--- src/rtl/ahblite_m_port_gen.sv ---
// AHB-Lite master port generator: decodes the master address phase onto one of
// SLV_NUM slave ports, requests that slave, waits for its grant and then returns
// the owning slave's response to the master. Address-phase outputs are registered.
// Optional feature: define AHBLITE_M_PORT_GEN_ERR_SLAVE_EN to add a default slave
// that answers unmapped NONSEQ transfers with a two-cycle ERROR response; without
// it, unmapped transfers complete as zero-wait OKAY.
module ahblite_m_port_gen #(
    parameter int unsigned AHB_AW  = 32,
    parameter int unsigned AHB_DW  = 32,
    parameter int unsigned SLV_NUM = 8
) (
    input  logic                        clk,
    input  logic                        rst,
    // AHB-Lite master side
    input  logic [AHB_AW-1:0]           haddr_i,
    input  logic                        hwrite_i,
    input  logic [1:0]                  htrans_i,
    input  logic [2:0]                  hsize_i,
    input  logic [2:0]                  hburst_i,
    input  logic [3:0]                  hprot_i,
    input  logic [AHB_DW-1:0]           hwdata_i,
    input  logic                        hmastlock_i,
    output logic                        hreadyout_o,
    output logic                        hresp_o,
    output logic [AHB_DW-1:0]           hrdata_o,
    // Slave address map, slave k occupies bits [k*AHB_AW +: AHB_AW]
    input  logic [SLV_NUM*AHB_AW-1:0]   s_addr_base_i,
    input  logic [SLV_NUM*AHB_AW-1:0]   s_addr_mask_i,
    // Slave side
    output logic [SLV_NUM-1:0]          s_req_o,
    input  logic [SLV_NUM-1:0]          s_grant_i,
    output logic [AHB_AW-1:0]           s_haddr_o,
    output logic                        s_hwrite_o,
    output logic [1:0]                  s_htrans_o,
    output logic [2:0]                  s_hsize_o,
    output logic [2:0]                  s_hburst_o,
    output logic [3:0]                  s_hprot_o,
    output logic                        s_hmastlock_o,
    output logic [AHB_DW-1:0]           s_hwdata_o,
    input  logic [SLV_NUM-1:0]          s_hready_i,
    input  logic [SLV_NUM-1:0]          s_hresp_i,
    input  logic [SLV_NUM*AHB_DW-1:0]   s_hrdata_i,
    output logic                        s_hreadyout_o
);

    localparam logic [1:0]         TransNonseq = 2'b10;
    localparam logic [SLV_NUM-1:0] SlvOne      = SLV_NUM'(1);

    typedef enum logic [1:0] {
        StIdle,
        StWaitGnt,
`ifdef AHBLITE_M_PORT_GEN_ERR_SLAVE_EN
        StOwn,
        StErr
`else
        StOwn
`endif
    } state_e;

    state_e               state_q;
    logic [SLV_NUM-1:0]   req_q;
    logic [SLV_NUM-1:0]   owner_q;
`ifdef AHBLITE_M_PORT_GEN_ERR_SLAVE_EN
    logic                 err_ph_q;   // 0: first ERROR cycle, 1: second
`endif

    logic [SLV_NUM-1:0]   match;
    logic [SLV_NUM-1:0]   sel;
    logic                 mapped;
    logic                 accept;
    state_e               acc_state;
    logic [SLV_NUM-1:0]   acc_req;
    logic [SLV_NUM-1:0]   acc_owner;

    // Address decode; lowest matching index wins via isolate-lowest-set-bit.
    always_comb begin
        match = '0;
        for (int k = 0; k < SLV_NUM; k++) begin
            match[k] = ((haddr_i ^ s_addr_base_i[k*AHB_AW +: AHB_AW])
                        & s_addr_mask_i[k*AHB_AW +: AHB_AW]) == '0;
        end
        sel    = match & (~match + SlvOne);
        mapped = |sel;
        accept = (htrans_i == TransNonseq) && hreadyout_o;
    end

    // Next FSM values for an accepted address phase, shared by every accepting state.
    always_comb begin
        acc_state = StIdle;
        acc_req   = '0;
        acc_owner = '0;
        if (mapped) begin
            if (|(s_grant_i & sel)) begin
                // Grant already present: skip the request register entirely.
                acc_state = StOwn;
                acc_owner = sel;
            end else begin
                acc_state = StWaitGnt;
                acc_req   = sel;
            end
        end else begin
`ifdef AHBLITE_M_PORT_GEN_ERR_SLAVE_EN
            acc_state = StErr;
`else
            acc_state = StIdle;
`endif
        end
    end

    // Master response mux, selected by FSM state and the one-hot owner.
    always_comb begin
        hreadyout_o = 1'b1;
        hresp_o     = 1'b0;
        hrdata_o    = '0;
        unique case (state_q)
            StIdle: begin
                hreadyout_o = 1'b1;
            end
            StWaitGnt: begin
                hreadyout_o = 1'b0;
            end
            StOwn: begin
                for (int k = 0; k < SLV_NUM; k++) begin
                    if (owner_q[k]) begin
                        hreadyout_o = s_hready_i[k];
                        hresp_o     = s_hresp_i[k];
                        hrdata_o    = s_hrdata_i[k*AHB_DW +: AHB_DW];
                    end
                end
            end
`ifdef AHBLITE_M_PORT_GEN_ERR_SLAVE_EN
            StErr: begin
                hreadyout_o = err_ph_q;
                hresp_o     = 1'b1;
            end
`endif
            default: begin
                hreadyout_o = 1'b1;
            end
        endcase
    end

    // Request is combinational in the accept cycle, registered while waiting for grant.
    always_comb begin
        s_req_o = req_q;
        if (accept && mapped && !(|(s_grant_i & sel))) begin
            s_req_o = req_q | sel;
        end else if (accept && mapped) begin
            s_req_o = req_q | sel;
        end
        s_hreadyout_o = hreadyout_o;
    end

    // Transfer FSM with request and owner registers.
    always_ff @(posedge clk) begin
        if (rst) begin
            state_q  <= StIdle;
            req_q    <= '0;
            owner_q  <= '0;
`ifdef AHBLITE_M_PORT_GEN_ERR_SLAVE_EN
            err_ph_q <= 1'b0;
`endif
        end else begin
            unique case (state_q)
                StWaitGnt: begin
                    // Only the grant of the requested slave matters.
                    if (|(s_grant_i & req_q)) begin
                        state_q <= StOwn;
                        owner_q <= req_q;
                        req_q   <= '0;
                    end
                end
`ifdef AHBLITE_M_PORT_GEN_ERR_SLAVE_EN
                StErr: begin
                    if (!err_ph_q) begin
                        err_ph_q <= 1'b1;
                    end else begin
                        // Second ERROR cycle completes the beat; a new NONSEQ may follow.
                        state_q  <= accept ? acc_state : StIdle;
                        req_q    <= accept ? acc_req : '0;
                        owner_q  <= accept ? acc_owner : '0;
                        err_ph_q <= 1'b0;
                    end
                end
`endif
                default: begin
                    // StIdle and StOwn: act only when the current beat completes.
                    if (hreadyout_o) begin
                        state_q <= accept ? acc_state : StIdle;
                        req_q   <= accept ? acc_req : '0;
                        owner_q <= accept ? acc_owner : '0;
`ifdef AHBLITE_M_PORT_GEN_ERR_SLAVE_EN
                        err_ph_q <= 1'b0;
`endif
                    end
                end
            endcase
        end
    end

    // Registered address phase and write data, loaded whenever the master bus is ready.
    always_ff @(posedge clk) begin
        if (rst) begin
            s_haddr_o     <= '0;
            s_hwrite_o    <= 1'b0;
            s_htrans_o    <= '0;
            s_hsize_o     <= '0;
            s_hburst_o    <= '0;
            s_hprot_o     <= '0;
            s_hmastlock_o <= 1'b0;
            s_hwdata_o    <= '0;
        end else if (hreadyout_o) begin
            s_haddr_o     <= haddr_i;
            s_hwrite_o    <= hwrite_i;
            s_htrans_o    <= htrans_i;
            s_hsize_o     <= hsize_i;
            s_hburst_o    <= hburst_i;
            s_hprot_o     <= hprot_i;
            s_hmastlock_o <= hmastlock_i;
            s_hwdata_o    <= hwdata_i;
        end
    end

endmodule

--- config.mk ---
export PLATFORM = asap7
export DESIGN_NAME = ahblite_m_port_gen
export DESIGN_NICKNAME = d
export VERILOG_FILES = /design/src/rtl/ahblite_m_port_gen.sv
export SDC_FILE = /design/constraint.sdc
export NUM_CORES = 1
export LEC_CHECK = 0
export BUFFER_PORTS_ARGS = -buffer_cell BUFx2_ASAP7_75t_R
export CAP_MARGIN = 20
export CORE_AREA = 1 1 33.2 33.4
export CORNER = TC
export DETAILED_ROUTE_END_ITERATION = 8
export DIE_AREA = 0 0 34.2 34.4
export PLACE_DENSITY_LB_ADDON = 0.1
export SYNTH_ARGS = -nofsm -noshare
export SYNTH_HDL_FRONTEND = slang
export SYNTH_SLANG_ARGS = --single-unit
--- constraint.sdc ---
# times in ps, capacitances in fF
create_clock -name clk -period 1060 [get_ports clk]
set_clock_uncertainty 15 [all_clocks]
set_input_delay 0 -clock clk [delete_from_list [all_inputs] [get_ports clk]]
set_output_delay 0 -clock clk [all_outputs]
set_load 10 [all_outputs]
======== Yosys cells after proc, flatten, opt, wreduce, memory -nomap -nowiden ========
Cells that the tools add are included.
Widths: inputs -> output; s select.
word-level totals
  output and inout bits ................... 121
  word-level logic and storage cells ...... 101
  bits of input ports ..................... 872
  bits in registers ....................... 96
operators by class
  add/sub/neg operators ................... 1
  bitwise logic cells ..................... 21
  reduce and logical (&&, ||, !) cells .... 17
  equality and inequality tests ........... 4
  multiplexer cells ....................... 47
operators by type and width
  cell                 count
  $mux 32              9
  $and 32x32->32       8
  $logic_not 32->1     8
  $xor 32x32->32       8
  $mux 8               14
  $and 8x8->8          3
  $reduce_or 8->1      3
  $mux 1               17
  $mux 2               6
  $add 8x1->8 const B  1
  $not 8->8            1
  $or 8x8->8           1
  $eq 2x2->1 const B   2
  $logic_and 1x1->1    3
  $eq 2x1->1 const B   1
  $ne 2x2->1 const B   1
  $pmux 1 s2           1
  $reduce_and 2->1     1
  $reduce_bool 2->1    1
  $logic_not 1->1      1

======== Longest topological paths before layout ========
Gate-level depths: netlist (run 1).
  depth in word-level cells ............... 13
  mapped depth ............................ 10
  depth with buffers taken out ............ 8

======== Worst setup path before layout (run 1) ========
No wires, ideal clock.
  kind .................................... reg-to-reg
  start point ............................. register owner_q[3]
  end point ............................... register s_hburst_o[2]
  stages on the path, launching flop included .. 11
  clock period less this slack ............ 409.2 ps
  required time ........................... 1024.5 ps
  setup slack ............................. 650.8 ps
  data arrival time ....................... 373.7 ps
  cell sequence ........................... DFFHQNx1 -> BUFx2 -> INVx1 -> AO21x1 -> OAI21x1 -> AO221x1 -> AO21x1 -> BUFx2 -> INVx1 -> BUFx2 -> OA211x2
on the way
  cells in the longest elaborated chain, start to end .. 6
ends and longest elaborated chain
  element                 RTL line  source
  start, declared         62        logic [SLV_NUM-1:0] owner_q;
  start signal, assigned  169       owner_q <= req_q;
  start signal, assigned  191       owner_q <= accept ? acc_owner : '0;
  $mux 1 (5 in a row)     124       if (owner_q[k]) begin
  $pmux 1 s2              115       unique case (state_q)
  via hreadyout_o         23        output logic hreadyout_o,
  end signal, assigned    217       s_hburst_o <= hburst_i;
  end, declared           36        output logic [2:0] s_hburst_o,
The timed path passes the listed nets, and every way through them passes these cells.
A chain may end at the register's enable or synchronous reset.

======== Worst setup path in the final report (run 1) ========
  start point ............................. register owner_q[3]
  end point ............................... output hreadyout_o
on the way
  cells in the longest elaborated chain, start to end .. 6
ends and longest elaborated chain
  element              RTL line
  $mux 1 (5 in a row)  124
  $pmux 1 s2           115
  end, declared        23
No other way between the ends.

==> impl_metrics.json, run 1 <==
{
  "yosysUniqueCellTypes": 39,
  "critPathKind": "reg2out",
  "synthCells": 1502,
  "start_util_pct": 18.6,
  "die_y_um": 34.4,
  "h-tree-depth": 3,
  "status": "complete, no violations",
  "drt_iter0_markers": 313,
  "routabilityCongestion": 0.610,
  "drt-vias-per-instance": 7.28,
  "fin_nets": 3414,
  "p_per_area_mw_per_mm2": 1450,
  "instances_no_fill": 2845,
  "cp_cell_sequence": "INVx1 > AO21x1 > OAI21x1 > AO221x1 > AO21x2 > BUFx6f > INVx2 > BUFx2",
  "cts_tree": "built",
  "arrival_ps": 760,
  "n_antenna_cell": 0,
  "grt_pass1_wl_um": 14800,
  "required_ps": 1045,
  "min_period_over_period_pct": 73.1,
  "drt-pass1-iter-count": 4,
  "cts_buffers": 9,
  "slew_violations": 0,
  "grt_usage_pct": 11.0,
  "io_pins": 993,
  "chipWidth_um": 34.2,
  "finalHoldViolations": 0,
  "place_inst": 2687,
  "maxCapViolations": 0,
  "fin_tns_setup_ps": 0,
  "rows": 119,
  "core_mm2": 0.00103,
  "drive_gt1_share_pct": 73.0,
  "ir_drop_v": 0.000883,
  "die_area_mm2": 0.00118,
  "syn_area_um2": 192,
  "worst_pin_slew_ps": 252,
  "hpwl_um": 9620,
  "synth_seq_cells": 96,
  "fin_util_pct": 26.8,
  "place_area_um2": 264,
  "grt_pass1_vias": 19713,
  "endpoint_kind": "primary output",
  "setup_violations": 0,
  "start_kind": "register",
  "max_stage_delay_ps": 150,
  "timing.hold.ws_ps": 2.47,
  "cp_max_fo": 113,
  "yosysTopAreaCellShare_pct": 21.2,
  "leakage_uw": 0.251,
  "gr-total-overflow": 0,
  "syn-num-nets": 2374,
  "yosys-top-cells-area": "XOR2x2 21%, DFFHQNx1 15%, AOI22x1 8.8%",
  "routedWlPerCell_um": 3.96,
  "synth_common_cells": "254 x XOR2x2, 145 x OA211x2, 116 x AO22x1, 116 x AOI22x1, 113 x OR2x2",
  "hold_path.class": "in2reg",
  "drt_wl_total_um": 11300,
  "synth_ff_type": "DFFHQNx1",
  "max_freq_mhz": 1290,
  "antenna_left": 0,
  "postCtsSetupBuffers": 0,
  "ys_async_sr_fraction_pct": 0,
  "clockRootBuffer": "BUFx8",
  "stdcell_area_um2": 276,
  "vias": 20699,
  "drcViolationCount": 0,
  "syn_area_per_cell_um2": 0.128,
  "ys.warnings.count": 1,
  "cts.sinks": 96,
  "cpMaxStageDelayCell": "DFFHQNx2",
  "syn_to_final_growth_pct": 43.6,
  "grt_start_max_net_pins": 114,
  "clockBufferDepth": 2,
  "reg2reg_setup_slack_ps": 330,
  "rsz0062_at_grt": "no",
  "yosysMostFrequentCell": "XOR2x2",
  "min_period_ps": 775,
  "synth_top_area_cell": "XOR2x2",
  "clk_latency_ps": 59,
  "synth.yosys.seq_area_share_pct": 14.5,
  "slew_headroom_pct": 21.4,
  "clk_pin_slew_worst_paths_ps": 19,
  "numPortBuffers": 992
}
[metrics by stage]
step | worst slack, ps | total power (uW)
6_report | 285 | 401
5_1_grt | 231 | 416
4_1_cts | 259 | 405
3_5_place_dp | 319 | 319
3_3_place_gp | 325 | 318
2_1_floorplan | 651 | 236
[layout make-up]
| class | instances | area [um2] |
|---|---|---|
| timing repair buffer | 1141 | 83.3 |
| multi-input combinational | 1192 | 149 |
| inverter | 102 | 4.49 |
| sequential | 96 | 28.0 |
| clock inverter | 5 | 0.496 |
| tap | 298 | 8.69 |
| clock buffer | 11 | 1.76 |
| fill | 5036 | 756 |
[registers in the layout (all words and copies together) (netlist names)]
signal	count
state_q	2
s_hwrite_o	1
s_hwdata_o	32
s_hburst_o	3
s_hsize_o	3
owner_q	8
req_q	8
s_hmastlock_o	1
s_hprot_o	4
s_htrans_o	2
s_haddr_o	32
[placed cells by master (no fill, tap or decap), types with 2 or more instances in the layout]
master | synthesis | layout
AND2x2 | 103 | 103
AND3x1 | 8 | 8
AND4x1 | 39 | 39
AO21x1 | 21 | 20
AO221x1 | 34 | 34
AO22x1 | 116 | 116
AO31x2 | 33 | 33
AO32x1 | 2 | 2
AOI211x1 | 2 | 2
AOI21x1 | 2 | 2
AOI22x1 | 116 | 116
BUFx2 | 79 | 1135
BUFx3 | 1 | 6
BUFx8 | 0 | 9
DFFHQNx1 | 96 | 95
INVx1 | 102 | 100
INVx2 | 0 | 2
INVx5 | 0 | 3
NAND2x1 | 42 | 42
NOR2x1 | 9 | 9
OA211x2 | 145 | 145
OA21x2 | 44 | 44
OAI21x1 | 3 | 3
OAI22x1 | 10 | 10
OR2x2 | 113 | 113
OR3x1 | 43 | 43
OR4x1 | 40 | 40
OR5x1 | 2 | 2
XOR2x1 | 2 | 2
XOR2x2 | 254 | 254
[report_power, final]
part	switching (uW)	total (uW)	internal (uW)	leakage, uW
sequential	2.18	112	110	0.0218
clock	43.9	78.4	34.5	0.00297
combinational	94.1	211	117	0.227
[cells by family (layout without fill, tap and decap cells)]
logic type	after synthesis	count (layout)	share of synthesized area [%]
DFF	96	96	14.5
buffers and inverters	214	1259	7.80
AOI/OAI and AO/OA	532	532	37.1
xor gates and xnor gates	256	256	21.4
and+or+nand+nor	404	404	19.2
[path summary, 6_finish.rpt]
path / start / endpoint / depth (start not counted)
max: owner_q[3]$_SDFFE_PP0P_ / hreadyout_o / 8
min: rst / req_q[3]$_SDFFE_PP0P_ / 5
max reg2reg: owner_q[3]$_SDFFE_PP0P_ / s_hprot_o[0]$_SDFFE_PP0P_ / 8
min reg2reg: req_q[3]$_SDFFE_PP0P_ / owner_q[3]$_SDFFE_PP0P_ / 2
[critical path, delay by kind of cell (launching register included)]
family | cells | cell delay [ps]
buf+inv | 4 | 373
compound gates | 4 | 134
flops | 1 | 150
[metal layers]
metal	routed length, um	up-vias	GRT usage (%)	share of wire, %
M1	-	7629	-	-
M2	3740	10837	20.5	33
M3	4700	1726	19.9	42
M4	1760	505	8.21	16
M5	1060	2	6.10	9.4
M6	1	0	0	0.0089
M7	0	-	0	0
[repair_timing]
| item | 4_1_cts | 5_1_grt |
|---|---|---|
| setup endpoints to repair | 0 | 0 |
| gates resized for setup | 0 | 0 |
| endpoints found under the hold margin | 89 | 0 |
| hold buffers | 142 | 0 |
(Power assumes the default switching activity.)
==> run 2, diff against run 1 <==
clock period = 710 ps   (was 1060 ps; I/O delays follow)
==> impl_metrics.json, run 2 (same netlist as run 1, synthesis figures left out) <==
{
  "chipWidth_um": 34.2,
  "hpwl_um": 9770,
  "drcViolationCount": 0,
  "num-fill-cells": 5131,
  "drt_iter0_markers": 363,
  "leakage_uw": 0.255,
  "endpoint_kind": "primary output",
  "route.m3.wl_um": 4820,
  "grt_start_max_net_pins": 90,
  "timing.rr.end": "s_hwdata_o[29]$_SDFFE_PP0P_",
  "h-tree-depth": 3,
  "rows": 119,
  "gr-total-overflow": 0,
  "setup_violations": 0,
  "cts_tree": "built",
  "die_area_mm2": 0.00118,
  "cts_buffers": 9,
  "maxCapViolations": 0,
  "min_period_ps": 591,
  "hold_path.class": "in2reg",
  "rsz0062_at_grt": "no",
  "holdBufCountCts": 145,
  "grt_use_m3_pct": 20.6,
  "cp_max_fo": 33,
  "io_pins": 993,
  "reg2reg_setup_slack_ps": 187,
  "worst_pin_slew_ps": 235,
  "grt_pass1_vias": 20004,
  "postCtsSetupBuffers": 0,
  "grt.busiest_layer": "M2",
  "ff2ff_path_depth": 8,
  "routabilityCongestion": 0.614,
  "syn_to_final_growth_pct": 44.8,
  "place_inst": 2696,
  "required_ps": 695,
  "p_per_area_mw_per_mm2": 2230,
  "numPortBuffers": 992,
  "antenna_left": 0,
  "instances_no_fill": 2859,
  "clockRootBuffer": "BUFx8",
  "die_y_um": 34.4,
  "clockBufferDepth": 2,
  "start_util_pct": 18.6,
  "max_freq_mhz": 1690,
  "top_regs": "s_haddr_o (32), s_hwdata_o (32)",
  "drive_gt1_share_pct": 73.1,
  "worst_slack_ps": 119,
  "grtUsagem4_pct": 8.27,
  "dr_wl_m4_um": 1780,
  "layout_common_cells": "1137 x BUFx2, 254 x XOR2x2, 145 x OA211x2, 116 x AO22x1, 116 x AOI22x1",
  "slew_headroom_pct": 26.6,
  "drt-vias-per-instance": 7.37,
  "ir_drop_v": 0.00109,
  "status": "complete, no violations",
  "min_period_over_period_pct": 83.3,
  "fin_nets": 3428,
  "crit_end": "hresp_o",
  "slew_violations": 0,
  "ctsResizeCount": 0,
  "grt_pass1_wl_um": 15000,
  "grt_usage_pct": 11.2,
  "critPathKind": "reg2out",
  "drt_wl_total_um": 11400,
  "clk_pin_slew_worst_paths_ps": 22,
  "rr_startpoint": "owner_q[2]$_SDFFE_PP0P_",
  "final_common_cell": "BUFx2",
  "start_kind": "register",
  "place_worst_setup_slack_ps": 182,
  "finalHoldViolations": 0,
  "core_mm2": 0.00103,
  "drt-pass1-iter-count": 5,
  "crit_start": "owner_q[1]$_SDFFE_PP0P_",
  "wl_m2_um": 3770,
  "fin_tns_setup_ps": 0,
  "routedWlPerCell_um": 3.98,
  "grtUsagem2_pct": 20.6,
  "clk_latency_ps": 60,
  "cts.sinks": 96,
  "arrival_ps": 576,
  "n_antenna_cell": 0,
  "vias": 21071
}
[run 2: changes by cell type in the layout (fill, tap and decap cells not counted), moves of 2 or more]
cell / previous run / this run
BUFx16f: 0 / 2
BUFx2: 1135 / 1137
BUFx3: 6 / 15
INVx8: 0 / 2
INVx5: 3 / 1
[run 2: layout make-up]
type                    count  area [um2]  area share (%)
repair buffers           1155        85.0            30.5
clock buffers              11        2.13           0.764
multi-input cells        1192         149            53.6
flip-flops and latches     96        28.0            10.1
clock inverters             5       0.831           0.298
well taps                 298        8.69            3.12
inverters                 102        4.49            1.61
[run 2: routing by layer]
metal	up-vias	share of wire (%)
M1	7657	-
M2	11116	33
M3	1796	42
M4	498	16
M5	4	9.0
M6	0	0
M7	-	0
[run 2: per-stage QoR]
step,hold WS (ps),area [um2],power [uW],utilization (%)
3_3_place_gp,23.1,264,477,25.6
6_report,2.77,279,621,27.0
2_1_floorplan,-1.87,192,353,-
5_1_grt,0.205,279,644,27.0
3_5_place_dp,23.3,264,478,25.6
4_1_cts,0.316,278,627,26.9
[run 2: where the power goes]
part | leakage, uW | internal, uW | switching, uW
registers | 0.0218 | 164 | 3.30
clock network | 0.00383 | 65.5 | 71.3
logic | 0.230 | 175 | 142
[run 2: worst min path at each step]
stage / cells past startpoint / to / from
2_1_floorplan: 2 / owner_q[0]$_SDFFE_PP0P_ / rst
3_3_place_gp: 2 / s_htrans_o[1]$_SDFFE_PP0P_ / htrans_i[1]
3_5_place_dp: 2 / s_htrans_o[0]$_SDFFE_PP0P_ / htrans_i[0]
4_1_cts: 3 / s_haddr_o[4]$_SDFFE_PP0P_ / haddr_i[4]
5_1_grt: 3 / s_haddr_o[29]$_SDFFE_PP0P_ / haddr_i[29]
6_report: 3 / s_haddr_o[12]$_SDFFE_PP0P_ / haddr_i[12]
[run 2: worst max-delay path: stages, from the launching register on]
cell      delay (ps)
DFFHQNx1          59
INVx1             54
BUFx3             53
NOR2x1            97
AO221x1           61
AO31x2            22
OA211x2           30
OR3x1             32
OA211x2           37
OA21x2            25
BUFx2             35
==> run 3, diff against run 2 <==
clock period = 500 ps   (was 710 ps; I/O delays follow)
==> impl_metrics.json, run 3 (same netlist as run 1, synthesis figures left out) <==
{
  "layout_common_cells": "1138 x BUFx2, 254 x XOR2x2, 145 x OA211x2, 116 x AO22x1, 116 x AOI22x1",
  "die_area_mm2": 0.00118,
  "grt_start_max_net_pins": 58,
  "critPathKind": "reg2out",
  "endpoint_kind": "primary output",
  "grt_use_m3_pct": 20.5,
  "maxCapViolations": 0,
  "routedWlPerCell_um": 3.97,
  "cts.sinks": 96,
  "gr-total-overflow": 0,
  "num-fill-cells": 5044,
  "top_regs": "s_haddr_o (32), s_hwdata_o (32)",
  "status": "complete, no violations",
  "fin_tns_setup_ps": 0,
  "grt_pass1_vias": 19854,
  "cts_buffers": 9,
  "rsz0062_at_grt": "no",
  "slew_headroom_pct": 28.7,
  "arrival_ps": 466,
  "syn_to_final_growth_pct": 44.6,
  "cp_max_fo": 24,
  "postCtsSetupBuffers": 0,
  "vias": 21063,
  "worst_pin_slew_ps": 228,
  "die_y_um": 34.4,
  "fin_nets": 3429,
  "max_freq_mhz": 2080,
  "required_ps": 485,
  "min_period_over_period_pct": 96.3,
  "leakage_uw": 0.254,
  "finalHoldViolations": 0,
  "grtUsagem4_pct": 8.18,
  "drt-pass1-iter-count": 5,
  "chipWidth_um": 34.2,
  "drt_iter0_markers": 262,
  "clk_pin_slew_worst_paths_ps": 22,
  "ir_drop_v": 0.00163,
  "clk_latency_ps": 60,
  "final_common_cell": "BUFx2",
  "cts_tree": "built",
  "hold_path.class": "in2reg",
  "drt_wl_total_um": 11400,
  "slew_violations": 0,
  "clockRootBuffer": "BUFx8",
  "antenna_left": 0,
  "grt_usage_pct": 11.1,
  "grt_pass1_wl_um": 15000,
  "core_mm2": 0.00103,
  "io_pins": 993,
  "drcViolationCount": 0,
  "start_kind": "register",
  "grtUsagem2_pct": 20.6,
  "min_period_ps": 481,
  "drt-vias-per-instance": 7.37,
  "start_util_pct": 18.6,
  "setup_violations": 0,
  "clockBufferDepth": 2,
  "routabilityCongestion": 0.616,
  "p_per_area_mw_per_mm2": 3070,
  "power.total_uw": 853,
  "drive_gt1_share_pct": 73.2,
  "grt.busiest_layer": "M2",
  "numPortBuffers": 992,
  "n_antenna_cell": 0,
  "rows": 119,
  "hpwl_um": 9720,
  "h-tree-depth": 3
}
run 3: changes by cell type in the layout (fill, tap and decap cells not counted), moves of 2 or more:
cell | before | now
INVx3 | 0 | 4
BUFx10 | 0 | 3
BUFx16f | 2 | 0
INVx8 | 2 | 0
run 3: worst max-delay path, stage by stage, from the launching register on:
cell and delay, ps:
DFFHQNx1 62, INVx2 31, NOR2x2 30, BUFx3 43
AO221x1 42, AO31x2 21, OA211x2 30, OR3x1 33
OA211x2 38, OA21x2 26, BUFx2 36
run 3: timing repair:
action | in CTS | in global routing
hold buffers | 147 | 0
gates resized for setup | 3 | 1
setup endpoints to repair | 26 | 1
gates cloned | 0 | 0
endpoints found under the hold margin | 90 | 0
run 3: stage by stage:
step / setup WS (ps) / hold WS, ps / util, % / cell area [um2] / instances
6_report: 18.7 / 3.62 / 26.9 / 278 / 2859
5_1_grt: 0.522 / 0.963 / 26.9 / 278 / 2859
4_1_cts: 17.9 / 0.199 / 26.9 / 278 / 2859
3_5_place_dp: 51.2 / 23.2 / 25.6 / 265 / 2697
3_3_place_gp: 51.7 / 23.0 / 25.6 / 265 / 2697
2_1_floorplan: 90.8 / -1.87 / - / 192 / 1502
run 3: worst paths after layout:
check                                        startpoint  slack (ps)                         end  cells past startpoint
worst max-delay path            owner_q[1]$_SDFFE_PP0P_          19                 hrdata_o[1]                     10
worst min-delay path                        haddr_i[13]           4  s_haddr_o[13]$_SDFFE_PP0P_                      3
worst max register to register  owner_q[3]$_SDFFE_PP0P_          53   s_hprot_o[1]$_SDFFE_PP0P_                      8
worst min register to register    req_q[3]$_SDFFE_PP0P_          52     owner_q[3]$_SDFFE_PP0P_                      2
run 3: final cells by class:
| class | instances | area (um2) | share of cell area, % |
|---|---|---|---|
| multi-input cells | 1192 | 149 | 53.7 |
| flip-flops and latches | 96 | 28.0 | 10.1 |
| inverters | 102 | 4.52 | 1.62 |
| well taps | 298 | 8.69 | 3.12 |
| clock buffers | 10 | 1.78 | 0.640 |
| clock inverters | 5 | 0.889 | 0.320 |
| repair buffers | 1156 | 84.8 | 30.5 |
run 3: report_power, final:
| group | internal, uW | leakage, uW | total (uW) | switching (uW) |
|---|---|---|---|---|
| sequential | 232 | 0.0218 | 237 | 4.72 |
| clock | 75.6 | 0.00300 | 166 | 90.3 |
| combinational | 248 | 0.230 | 450 | 202 |
| total | 556 | 0.254 | 853 | 297 |
run 3: routing by layer:
| layer | wire, um | vias to the layer above |
|---|---|---|
| M7 | 0 | - |
| M3 | 4790 | 1784 |
| M2 | 3750 | 11101 |
| M1 | - | 7656 |
| M5 | 1040 | 4 |
| M6 | 0 | 0 |
| M4 | 1770 | 518 |
